$ cat src/rtl/bit_reverse_reorder_ctrl_if.sv
// ---------------------------------------------------------------------------
// bit_reverse_reorder_ctrl_if
//
// Purpose : streaming handshake bundle for the bit-reverse reorder block.
//           It carries the natural-order input stream and the reordered
//           output stream.
//
// Signals :
//   in_data   [DATA_W]  natural-order input sample
//   in_valid            in_data is valid
//   in_ready            block can accept a sample
//   out_data  [DATA_W]  reordered output sample
//   out_valid           out_data is valid
//   out_ready           downstream accepts a sample
//   out_last            final sample of a frame
//
// Modports:
//   master  the producer/consumer side (drives inputs, takes outputs)
//   slave   the reorder block itself
// ---------------------------------------------------------------------------
interface bit_reverse_reorder_ctrl_if #(
  parameter int DATA_W = 16
);

  logic [DATA_W-1:0] in_data;
  logic              in_valid;
  logic              in_ready;
  logic [DATA_W-1:0] out_data;
  logic              out_valid;
  logic              out_ready;
  logic              out_last;

  modport master (
    output in_data,
    output in_valid,
    output out_ready,
    input  in_ready,
    input  out_data,
    input  out_valid,
    input  out_last
  );

  modport slave (
    input  in_data,
    input  in_valid,
    input  out_ready,
    output in_ready,
    output out_data,
    output out_valid,
    output out_last
  );

endinterface : bit_reverse_reorder_ctrl_if

$ cat src/rtl/bit_reverse_reorder_ctrl.sv
// ---------------------------------------------------------------------------
// bit_reverse_reorder_ctrl
//
// Purpose : collects a frame of SAMPLES natural-order samples and replays it
//           in bit-reversed index order (output[j] = input[bitrev(j)]).
//           Samples are written to bit-reversed addresses while loading and
//           read back sequentially while draining, so the drain side is a
//           plain counter. One frame loads in SAMPLES cycles and drains in
//           SAMPLES cycles; the two phases do not overlap.
//
// Parameters:
//   SAMPLES  frame length (must equal 2**WIDTH)
//   WIDTH    index width
//   DATA_W   sample width
//
// Ports:
//   clk        rising-edge clock
//   rst        synchronous active-high reset
//   flush      synchronous frame abort (frame_cnt is kept)
//   bus        handshake bundle (slave side), see bit_reverse_reorder_ctrl_if
//   busy       high when draining or when a partial frame is held
//   frame_cnt  completed output frames, wraps modulo 256
// ---------------------------------------------------------------------------
module bit_reverse_reorder_ctrl #(
  parameter int SAMPLES = 8,
  parameter int WIDTH   = 3,
  parameter int DATA_W  = 16
) (
  input  logic                        clk,
  input  logic                        rst,
  input  logic                        flush,
  bit_reverse_reorder_ctrl_if.slave   bus,
  output logic                        busy,
  output logic [7:0]                  frame_cnt
);

  localparam logic [WIDTH-1:0] LAST_IDX = WIDTH'(SAMPLES - 1);

  typedef enum logic [0:0] {
    LOAD  = 1'b0,
    DRAIN = 1'b1
  } state_t;

  state_t            state;
  state_t            state_next;

  logic [WIDTH-1:0]  wr_cnt;
  logic [WIDTH-1:0]  rd_cnt;

  logic [DATA_W-1:0] storage [SAMPLES];

  logic              in_ready;
  logic              out_valid;
  logic              out_last;
  logic              in_xfer;
  logic              out_xfer;

  // Mirror the index bits: bit i moves to bit WIDTH-1-i.
  function automatic logic [WIDTH-1:0] bitrev(input logic [WIDTH-1:0] idx);
    logic [WIDTH-1:0] r;
    r = '0;
    for (int i = 0; i < WIDTH; i++) begin
      r[WIDTH-1-i] = idx[i];
    end
    return r;
  endfunction

  // -------------------------------------------------------------------------
  // FSM: state register
  // -------------------------------------------------------------------------
  // NOTE: sequential state uses non-blocking assignments so every register
  // samples the pre-edge values of its neighbours.
  always_ff @(posedge clk) begin
    if (rst || flush) begin
      state <= LOAD;
    end else begin
      state <= state_next;
    end
  end

  // -------------------------------------------------------------------------
  // FSM: next state and handshake outputs
  // -------------------------------------------------------------------------
  // NOTE: every signal written here gets a default first, so no path leaves
  // a value unassigned and no latch is inferred.
  always_comb begin
    state_next = state;
    in_ready   = 1'b0;
    out_valid  = 1'b0;
    out_last   = 1'b0;

    unique case (state)
      LOAD: begin
        in_ready = 1'b1;
        // Last sample of the frame accepted: drain from the next cycle on.
        if (bus.in_valid && (wr_cnt == LAST_IDX)) begin
          state_next = DRAIN;
        end
      end

      DRAIN: begin
        out_valid = 1'b1;
        out_last  = (rd_cnt == LAST_IDX);
        if (bus.out_ready && out_last) begin
          state_next = LOAD;
        end
      end

      default: begin
        state_next = LOAD;
      end
    endcase
  end

  assign in_xfer  = bus.in_valid && in_ready;
  assign out_xfer = out_valid && bus.out_ready;

  // -------------------------------------------------------------------------
  // Write / read / frame counters
  // -------------------------------------------------------------------------
  // The WIDTH-bit counters wrap to zero naturally after SAMPLES-1 because
  // SAMPLES == 2**WIDTH. flush clears the position counters but keeps the
  // completed-frame count, and it wins over a same-cycle transfer.
  always_ff @(posedge clk) begin
    if (rst) begin
      wr_cnt    <= '0;
      rd_cnt    <= '0;
      frame_cnt <= '0;
    end else if (flush) begin
      wr_cnt    <= '0;
      rd_cnt    <= '0;
    end else begin
      if (in_xfer) begin
        wr_cnt <= wr_cnt + 1'b1;
      end
      if (out_xfer) begin
        rd_cnt <= rd_cnt + 1'b1;
        if (out_last) begin
          frame_cnt <= frame_cnt + 8'd1;
        end
      end
    end
  end

  // -------------------------------------------------------------------------
  // Sample storage
  // -------------------------------------------------------------------------
  // NOTE: the storage array has no reset; its contents only become visible
  // after a full frame has been written, so clearing it would buy nothing.
  always_ff @(posedge clk) begin
    if (!rst && !flush && in_xfer) begin
      storage[bitrev(wr_cnt)] <= bus.in_data;
    end
  end

  // -------------------------------------------------------------------------
  // Outputs
  // -------------------------------------------------------------------------
  // out_data is a direct register read; it is forced to zero outside DRAIN so
  // stale or never-written storage cannot leak onto the bus.
  assign bus.out_data  = out_valid ? storage[rd_cnt] : '0;
  assign bus.out_valid = out_valid;
  assign bus.out_last  = out_last;
  assign bus.in_ready  = in_ready;

  assign busy = (state != LOAD) || (wr_cnt != '0);

endmodule : bit_reverse_reorder_ctrl

$ cat src/flat_wrapper.sv
// flat-port wrapper written by rule: the top's interface ports become plain ports
module bit_reverse_reorder_ctrl_flat 
#(
  parameter int SAMPLES = 8,
  parameter int WIDTH   = 3,
  parameter int DATA_W  = 16
)
  (clk, rst, flush, busy, frame_cnt, bus_in_data, bus_in_valid, bus_out_ready, bus_in_ready, bus_out_data, bus_out_valid, bus_out_last);
  bit_reverse_reorder_ctrl_if #(.DATA_W(DATA_W)) bus_i ();
  input  logic clk;
  input  logic rst;
  input  logic flush;
  output logic busy;
  output logic [7:0] frame_cnt;
  input wire logic [$bits(bus_i.in_data)-1:0] bus_in_data;
  input wire logic [$bits(bus_i.in_valid)-1:0] bus_in_valid;
  input wire logic [$bits(bus_i.out_ready)-1:0] bus_out_ready;
  output wire logic [$bits(bus_i.in_ready)-1:0] bus_in_ready;
  output wire logic [$bits(bus_i.out_data)-1:0] bus_out_data;
  output wire logic [$bits(bus_i.out_valid)-1:0] bus_out_valid;
  output wire logic [$bits(bus_i.out_last)-1:0] bus_out_last;
  assign bus_i.in_data = bus_in_data;
  assign bus_i.in_valid = bus_in_valid;
  assign bus_i.out_ready = bus_out_ready;
  assign bus_in_ready = bus_i.in_ready;
  assign bus_out_data = bus_i.out_data;
  assign bus_out_valid = bus_i.out_valid;
  assign bus_out_last = bus_i.out_last;
  bit_reverse_reorder_ctrl #(.SAMPLES(SAMPLES), .WIDTH(WIDTH), .DATA_W(DATA_W)) u_core (.clk(clk), .rst(rst), .flush(flush), .bus(bus_i), .busy(busy), .frame_cnt(frame_cnt));
endmodule
$ cat config.mk
export PLATFORM = ihp-sg13g2
export DESIGN_NAME = bit_reverse_reorder_ctrl_flat
export DESIGN_NICKNAME = d
export VERILOG_FILES = /design/src/rtl/bit_reverse_reorder_ctrl_if.sv /design/src/rtl/bit_reverse_reorder_ctrl.sv /design/src/flat_wrapper.sv
export SDC_FILE = /design/constraint.sdc
export NUM_CORES = 1
export LEC_CHECK = 0
export ABC_AREA = 1
export BUFFER_PORTS_ARGS = -buffer_cell sg13g2_buf_2
export CORE_MARGIN = 30
export CORE_UTILIZATION = 64
export CTS_CLUSTER_SIZE = 6
export DETAILED_ROUTE_END_ITERATION = 7
export GPL_TIMING_DRIVEN = 0
export PLACE_DENSITY = 0.93
export SETUP_SLACK_MARGIN = 0.05
export SLEW_MARGIN = 20
export SYNTH_ARGS = -nofsm -noshare
export SYNTH_HDL_FRONTEND = slang
export SYNTH_SLANG_ARGS = --single-unit
$ cat constraint.sdc
create_clock -name clk -period 2.6 [get_ports clk]
set_input_delay 0.13 -clock clk [delete_from_list [all_inputs] [get_ports clk]]
set_output_delay 0.13 -clock clk [all_outputs]
set_load 0.02 [all_outputs]
==> results of run 1 <==
area by class of cell:
type | count | area, um^2
Tie cell | 146 | 1060
Buffer | 56 | 679
Inverter | 66 | 374
Fill cell | 682 | 3470
Timing Repair Buffer | 98 | 824
Clock buffer | 49 | 1500
Sequential cell | 146 | 7150
Clock inverter | 14 | 76.2
Multi-Input combinational cell | 536 | 4670
kinds of logic after synthesis:
logic type	after synthesis
simple gates	339
compound gates	197
flops	146
buf+inv	122
other cells	1
synthesized netlist by cell type (all sizes together):
master,number
a21o,1
a21oi,34
and3,16
buf,56
dfrbpq,146
inv,66
nand2,145
nand2b,65
nand3,69
nand4,2
nor2,21
nor2b,6
nor3,15
o21ai,162
tiehi,1
final timing paths:
kind,endpoint,slack [ns],startpoint
max reg2reg,u_core.storage[1][0]$_DFFE_PP_,0.96,u_core.state$_SDFF_PP0_
min,u_core.wr_cnt[1]$_SDFFE_PP0P_,0.01,flush
max,bus_out_data[13],0.46,flip-flop
min reg2reg,u_core.storage[0][7]$_DFFE_PP_,0.29,u_core.storage[0][7]$_DFFE_PP_
state kept, by name (all words and copies together), names as in the netlist, named ones only:
signal            count
u_core.wr_cnt         3
u_core.storage      128
u_core.frame_cnt      8
u_core.state          1
u_core.rd_cnt         3
metrics by stage:
stage | hold slack [ns] | instance area [um^2]
4_1_cts | 0.00103 | 16300
3_3_place_gp | 0.266 | 14400
3_5_place_dp | 0.268 | 14700
2_1_floorplan | 0.255 | 13900
5_1_grt | 0.00531 | 16300
6_report | 0.0108 | 16300
per-layer routing:
metal   vias to the layer above  GRT usage, %
Metal3                      554          16.9
Metal1                     3222             -
Metal2                     3172          26.0
Metal5                        -             0
Metal4                       37          1.67
critical path: cells and delay by family (launching register included):
family / cells / cell delay (ns)
simple gates: 2 / 0.23
flops: 1 / 0.16
compound gates: 2 / 0.23
buf+inv: 7 / 1.03
power by group:
part | total, mW | internal [mW] | switching [mW]
Combinational | 0.247 | 0.101 | 0.146
Clock | 2.70 | 1.84 | 0.859
Sequential | 3.23 | 3.20 | 0.0372
==> reports/metrics.yaml, run 1 <==
gp_congestion: 0.538
synthSimpleGateAreaFrac_pct: 22.4
setup_ws_ns: 0.457
synth_top_area_share_pct: 55.5
setup_tns_ns: 0
worstMarginPinSlew_ns: 0.287
netlist_area_um2: 12900
rows: 37
finalHoldViolations: 0
wl_metal2_um: 15300
fanout_violations: 1
hold_buffers: 3
synth_cell_types: 23
grt_pass1_vias: 6825
avgSynthCellArea_um2: 16.0
clk_latency_ns: 0.37
diodes: 0
critPathMaxStageDelay_ns: 0.23
synth_xor_area_share_pct: 0
dr_wl_metal4_um: 3840
route.metal3.wl_um: 14400
cts_sinks: 146
yosysSeqAreaShare_pct: 55.5
initial_utilization_pct: 65.0
period_minus_slack_ns: 2.14
ys_ff_latch: 146
mostFrequentLayoutCells: "o21ai_1 (162), dfrbpq_1 (146), tiehi (146)"
pre_cts_ws_ns: 1.00
htree_levels: 5
final_cells: 1111
n_tap_cell: 0
ios: 49
total_power_mw: 6.18
status: "finished with violations"
grt_pass1_wl_um: 50900
numCtsBuffers: 49
ctsResizeCount: 0
setup_violations: 0
area_delta_synth_final_pct: 26.8
synth_comb_area_leader: "simple AND/OR/NAND/NOR gates"
min_path_cells: 4
crit_arrival_ns: 2.01
drt_iter0_drc: 800
dp.cells: 1045
synthCells: 805
cap_violations: 0
clockBufferDepth: 3
final_antenna_net_count: 0
fmax_mhz: 467
top_layer_used: "Metal5"
yosysTopAreaCell: "dfrbpq_1"
num-nets-final: 1120
muxShareOfSynthArea_pct: 0
slowest_stage: "buf_1"
grt_overflow: 0
ir_drop_v: 0.00878
drive_gt1_share_pct: 13.3
core_area_um2: 19800
wl_per_cell_um: 30.3
p_leak_nw: 348
cp_common_cell: "buf_2"
dieHeight_um: 202
synth_compound_area_share_pct: 13.9
port-buffer-count: 47
vias: 6985
grtUsageTotal_pct: 10.8
viasPerCell: 6.29
fin_util_pct: 82.5
violations: "fanout limit"
cts_setup_buffers: 0
p_per_area_nw_per_um2: 378
grt_max_degree: 17
dr.pass1.iters: 5
antenna_found_initial: 0
drc: 0
yosys_warnings: 1
rsz0062_at_grt: "false"
criticalPathCategory: "flip-flop to primary output"
rr_worst_depth: 10
synth.area.top_cells: "dfrbpq_1 (56%), o21ai_1 (11%), nand2_1 (7.9%)"
hold_path_class: "input port to flip-flop"
cp-start-kind: "flip-flop"
cts-root-buf: "buf_8"
min_period_over_period_pct: 82.4
hpwl_um: 22700
wl_um: 33700
die_w_um: 202
clk_pin_slew_ns: 0.03
drv_slew: 0
dieArea_um2: 40800
cts_tree: "built"
final_common_cell: "o21ai_1"
crit_fanout: 8
fin_worst_skew_ns: 0.0105
slew_headroom_pct: 88.5
critPathCaptureType: "primary output"
required_ns: 2.47
path_cells: "buf_2 -> inv_2 -> buf_2 -> buf_1 -> buf_2 -> buf_1 -> a21oi_1 -> o21ai_1 -> nand3_1 -> and3_1 -> buf_2"
Power figures use the tool's default switching activity.
==> inputs of run 2 (changes only) <==
--- a/config.mk
+++ b/config.mk
@@ -8,11 +8,11 @@
 export ABC_AREA = 1
 export BUFFER_PORTS_ARGS = -buffer_cell sg13g2_buf_2
 export CORE_MARGIN = 30
-export CORE_UTILIZATION = 64
+export CORE_UTILIZATION = 54
 export CTS_CLUSTER_SIZE = 6
 export DETAILED_ROUTE_END_ITERATION = 7
 export GPL_TIMING_DRIVEN = 0
-export PLACE_DENSITY = 0.93
+export PLACE_DENSITY = 0.84
 export SETUP_SLACK_MARGIN = 0.05
 export SLEW_MARGIN = 20
 export SYNTH_ARGS = -nofsm -noshare
==> constraint.sdc (replaced) <==
create_clock -name clk -period 1.85 [get_ports clk]
set_input_delay 0.0925 -clock clk [delete_from_list [all_inputs] [get_ports clk]]
set_output_delay 0.0925 -clock clk [all_outputs]
set_load 0.02 [all_outputs]
==> reports/metrics.yaml, run 2 (same netlist as run 1, synthesis figures left out) <==
status: "finished with violations"
violations: "fanout limit"
crit_arrival_ns: 1.63
cp_common_cell: "buf_8"
hold_path_class: "input port to flip-flop"
fin_util_pct: 70.8
multi_input_area_um2: 4670
gp_congestion: 0.534
criticalPathCategory: "flip-flop to primary output"
htree_levels: 5
n_tap_cell: 0
rr_startpoint: "u_core.state$_SDFF_PP0_"
ir_drop_v: 0.00835
fanout_violations: 1
fmax_mhz: 581
grt_overflow: 0
crit_fanout: 8
cts_sinks: 146
drt_iter0_drc: 377
dr.pass1.iters: 4
pre_cts_ws_ns: 0.180
p_per_area_nw_per_um2: 521
clk_latency_ns: 0.37
fin_worst_skew_ns: 0.00441
dieHeight_um: 214
grtUsagemetal2_pct: 20.5
clockBufferDepth: 3
final-seq-area_um2: 7150
setup_ws_ns: 0.129
cts_tree: "built"
wl_per_cell_um: 26.3
grt_pass1_wl_um: 44700
drive_gt1_share_pct: 14.3
p_leak_nw: 539
reg.largest.list: "u_core.storage x128, u_core.frame_cnt x8"
critPathCaptureType: "primary output"
path_delay_family: "buffers and inverters"
final_cells: 1112
fill_cells: 1062
drc: 0
crit_buf_inv: 7
antenna_found_initial: 0
critPathMaxStageDelay_ns: 0.18
cts-root-buf: "buf_8"
final_antenna_net_count: 0
cts_setup_buffers: 0
diodes: 0
required_ns: 1.76
drv_slew: 0
cp-start-kind: "flip-flop"
area_delta_synth_final_pct: 28.1
clk_pin_slew_ns: 0.03
rsz0062_at_grt: "false"
setup_violations: 0
viasPerCell: 5.70
mostFrequentLayoutCells: "o21ai_1 (162), dfrbpq_1 (146), tiehi (146)"
grt_pass1_vias: 6482
finalHoldViolations: 0
numCtsBuffers: 49
gr-usage-metal3_pct: 14.4
rows: 40
hpwl_um: 22500
vias: 6335
setup_tns_ns: 0
grt-busiest-layer: "Metal2"
period_minus_slack_ns: 1.72
grtUsageTotal_pct: 8.62
cap_violations: 0
final_common_cell: "o21ai_1"
die_w_um: 214
slowest_stage: "dfrbpq_1"
core_area_um2: 23300
min_period_over_period_pct: 93.0
grt_max_degree: 17
largest_reg_flops: 128
port-buffer-count: 47
initial_utilization_pct: 55.3
hold_start: "bus_in_data[0]"
worstMarginPinSlew_ns: 0.262
dieArea_um2: 46000
fin_hold_ws_ns: 0.0628
path_cells: "buf_8 -> inv_4 -> buf_8 -> buf_4 -> buf_4 -> buf_8 -> o21ai_1 -> nand3_1 -> and3_1 -> buf_8"
grt_util_metal4_pct: 0.172
slew_headroom_pct: 89.6
wl_um: 29300
num-nets-final: 1121
ios: 49
largest_register: "u_core.storage"
dp.cells: 1045
-- run 2: stage by stage --
step	cell area [um^2]	power, mW
3_5_place_dp	14700	4.88
6_report	16500	8.60
3_3_place_gp	14400	4.86
2_1_floorplan	13900	4.80
4_1_cts	16400	8.60
5_1_grt	16500	8.82
-- run 2: area by class of cell --
type                       count  share of cell area [%]
inverter                      66                    2.30
multi-input combinational    536                    28.3
tie                          146                    6.42
buffer                        56                    4.40
sequential                   146                    43.4
timing repair buffer          99                    5.63
clock inverter                14                   0.462
clock buffer                  49                    9.12
-- run 2: worst min-delay path, delay by kind of cell --
kind            cells  cell delay (ns)
buf+inv             2             0.21
compound gates      1             0.10
-- run 2: what timing repair did --
action / in CTS / in global routing
hold endpoints to repair: 18 / 0
hold buffers: 4 / 0
pin swaps: 4 / 5
endpoints found under the setup margin: 14 / 14
gates resized for setup: 14 / 13
cloned: 0 / 0
-- run 2: per-layer routing --
metal   share of wire [%]  routed length (um)  vias up
Metal5              0.041                  12        -
Metal4                4.6                1340        2
Metal3                 46               13500      236
Metal2                 49               14500     2872
Metal1                  -                   -     3225
-- run 2: final timing paths --
kind	endpoint	slack, ns	cells after the start
hold / removal	u_core.storage[2][0]$_DFFE_PP_	0.06	3
setup / recovery	bus_out_data[3]	0.13	10
setup reg to reg	u_core.storage[2][11]$_DFFE_PP_	0.23	10
hold reg to reg	u_core.storage[1][11]$_DFFE_PP_	0.28	2
-- run 2: report_power, final --
group | internal (mW) | switching (mW)
Combinational | 0.142 | 0.187
Clock | 2.58 | 1.14
Sequential | 4.49 | 0.0534
Total | 7.22 | 1.38
==> inputs of run 3 (changes only) <==
--- a/config.mk
+++ b/config.mk
@@ -7,6 +7,7 @@
 export LEC_CHECK = 0
 export ABC_AREA = 1
 export BUFFER_PORTS_ARGS = -buffer_cell sg13g2_buf_2
+export CORE_ASPECT_RATIO = 2
 export CORE_MARGIN = 30
 export CORE_UTILIZATION = 54
 export CTS_CLUSTER_SIZE = 6
==> reports/metrics.yaml, run 3 (same netlist as run 1, synthesis figures left out) <==
fanout_violations: 1
fin_hold_ws_ns: 0.0813
period_minus_slack_ns: 1.72
worstMarginPinSlew_ns: 0.270
cts-root-buf: "buf_8"
clockBufferDepth: 3
wl_um: 30600
dr.pass1.iters: 5
cp-start-kind: "flip-flop"
cap_violations: 0
hold_path_class: "input port to flip-flop"
crit_fanout: 8
dieArea_um2: 47100
cts_sinks: 146
grt_overflow: 0
place_area_um2: 14700
cts_tree: "built"
p_per_area_nw_per_um2: 525
antenna_found_initial: 0
num-nets-final: 1121
htree_levels: 5
rows: 57
dieHeight_um: 278
grt_max_degree: 17
fin_worst_skew_ns: 0.00676
crit_arrival_ns: 1.63
dp.cells: 1045
final_area_um2: 16400
p_leak_nw: 548
viasPerCell: 6.02
area_delta_synth_final_pct: 27.7
total_power_mw: 8.63
wl_per_cell_um: 27.5
final_cells: 1112
core_area_um2: 23500
setup_violations: 0
largest_register: "u_core.storage"
fin_util_pct: 70.1
pre_cts_ws_ns: 0.230
drv_slew: 0
drt_iter0_drc: 537
cts_setup_buffers: 0
die_w_um: 169
dr_wl_metal4_um: 3440
slew_headroom_pct: 89.2
route.metal3.wl_um: 10700
gp_congestion: 0.558
required_ns: 1.76
path_delay_family: "buffers and inverters"
grt_pass1_wl_um: 45000
crit_buf_inv: 7
clk_pin_slew_ns: 0.02
slowest_stage: "dfrbpq_1"
fmax_mhz: 582
setup_ws_ns: 0.132
critPathMaxStageDelay_ns: 0.19
vias: 6694
status: "finished with violations"
largest_reg_flops: 128
finalHoldViolations: 0
numCtsBuffers: 49
grt_pass1_vias: 6219
final_common_cell: "o21ai_1"
ios: 49
drc: 0
grtUsageTotal_pct: 8.73
reg.largest.list: "u_core.storage x128, u_core.frame_cnt x8"
drive_gt1_share_pct: 14.5
ir_drop_v: 0.0216
diodes: 0
criticalPathCategory: "flip-flop to primary output"
clk_latency_ns: 0.37
mostFrequentLayoutCells: "o21ai_1 (162), dfrbpq_1 (146), tiehi (146)"
initial_utilization_pct: 54.9
min_period_over_period_pct: 92.9
rsz0062_at_grt: "false"
hpwl_um: 22700
violations: "fanout limit"
n_tap_cell: 0
path_cells: "buf_8 -> inv_4 -> buf_4 -> buf_8 -> buf_2 -> buf_1 -> o21ai_1 -> nand3_1 -> and3_1 -> buf_2"
final_antenna_net_count: 0
setup_tns_ns: 0
port-buffer-count: 47
critPathCaptureType: "primary output"
wl_metal2_um: 16300
run 3: worst paths after layout:
path                                           to                            from  slack (ns)  cells after the start
setup / recovery                 bus_out_data[13]                       flip-flop        0.13                     10
hold / removal    u_core.storage[0][15]$_DFFE_PP_                 bus_in_data[15]        0.08                      3
setup reg to reg  u_core.storage[2][15]$_DFFE_PP_         u_core.state$_SDFF_PP0_        0.21                     10
hold reg to reg    u_core.storage[4][5]$_DFFE_PP_  u_core.storage[4][5]$_DFFE_PP_        0.29                      2
run 3: timing repair:
action,in CTS,in global routing
hold buffers,4,0
setup endpoints to repair,16,16
gates cloned,0,0
endpoints found under the hold margin,18,0
pin swaps,4,3
gates resized for setup,11,12
run 3: power breakdown:
| group | switching (mW) | internal, mW |
|---|---|---|
| sequential | 0.0493 | 4.49 |
| combinational | 0.209 | 0.143 |
| clock | 1.15 | 2.58 |
| total | 1.41 | 7.22 |
run 3: routing by layer:
metal	up-vias	share of wire [%]	global-route usage [%]
Metal1	3232	-	-
Metal2	3037	53	24.3
Metal3	412	35	10.7
Metal4	13	11	1.69
Metal5	-	0.24	0
run 3: tightest hold or removal path, stage by stage:
cell	delay, ns
buf_2	0.06
inv_1	0.16
o21ai_1	0.10
run 3: cell type report:
class	instances	area, um^2
tie	146	1060
multi-input combinational	536	4670
clock inverter	14	76.2
inverter	66	379
fill	1102	7030
buffer	56	699
clock buffer	49	1500
timing repair buffer	99	909
sequential	146	7150
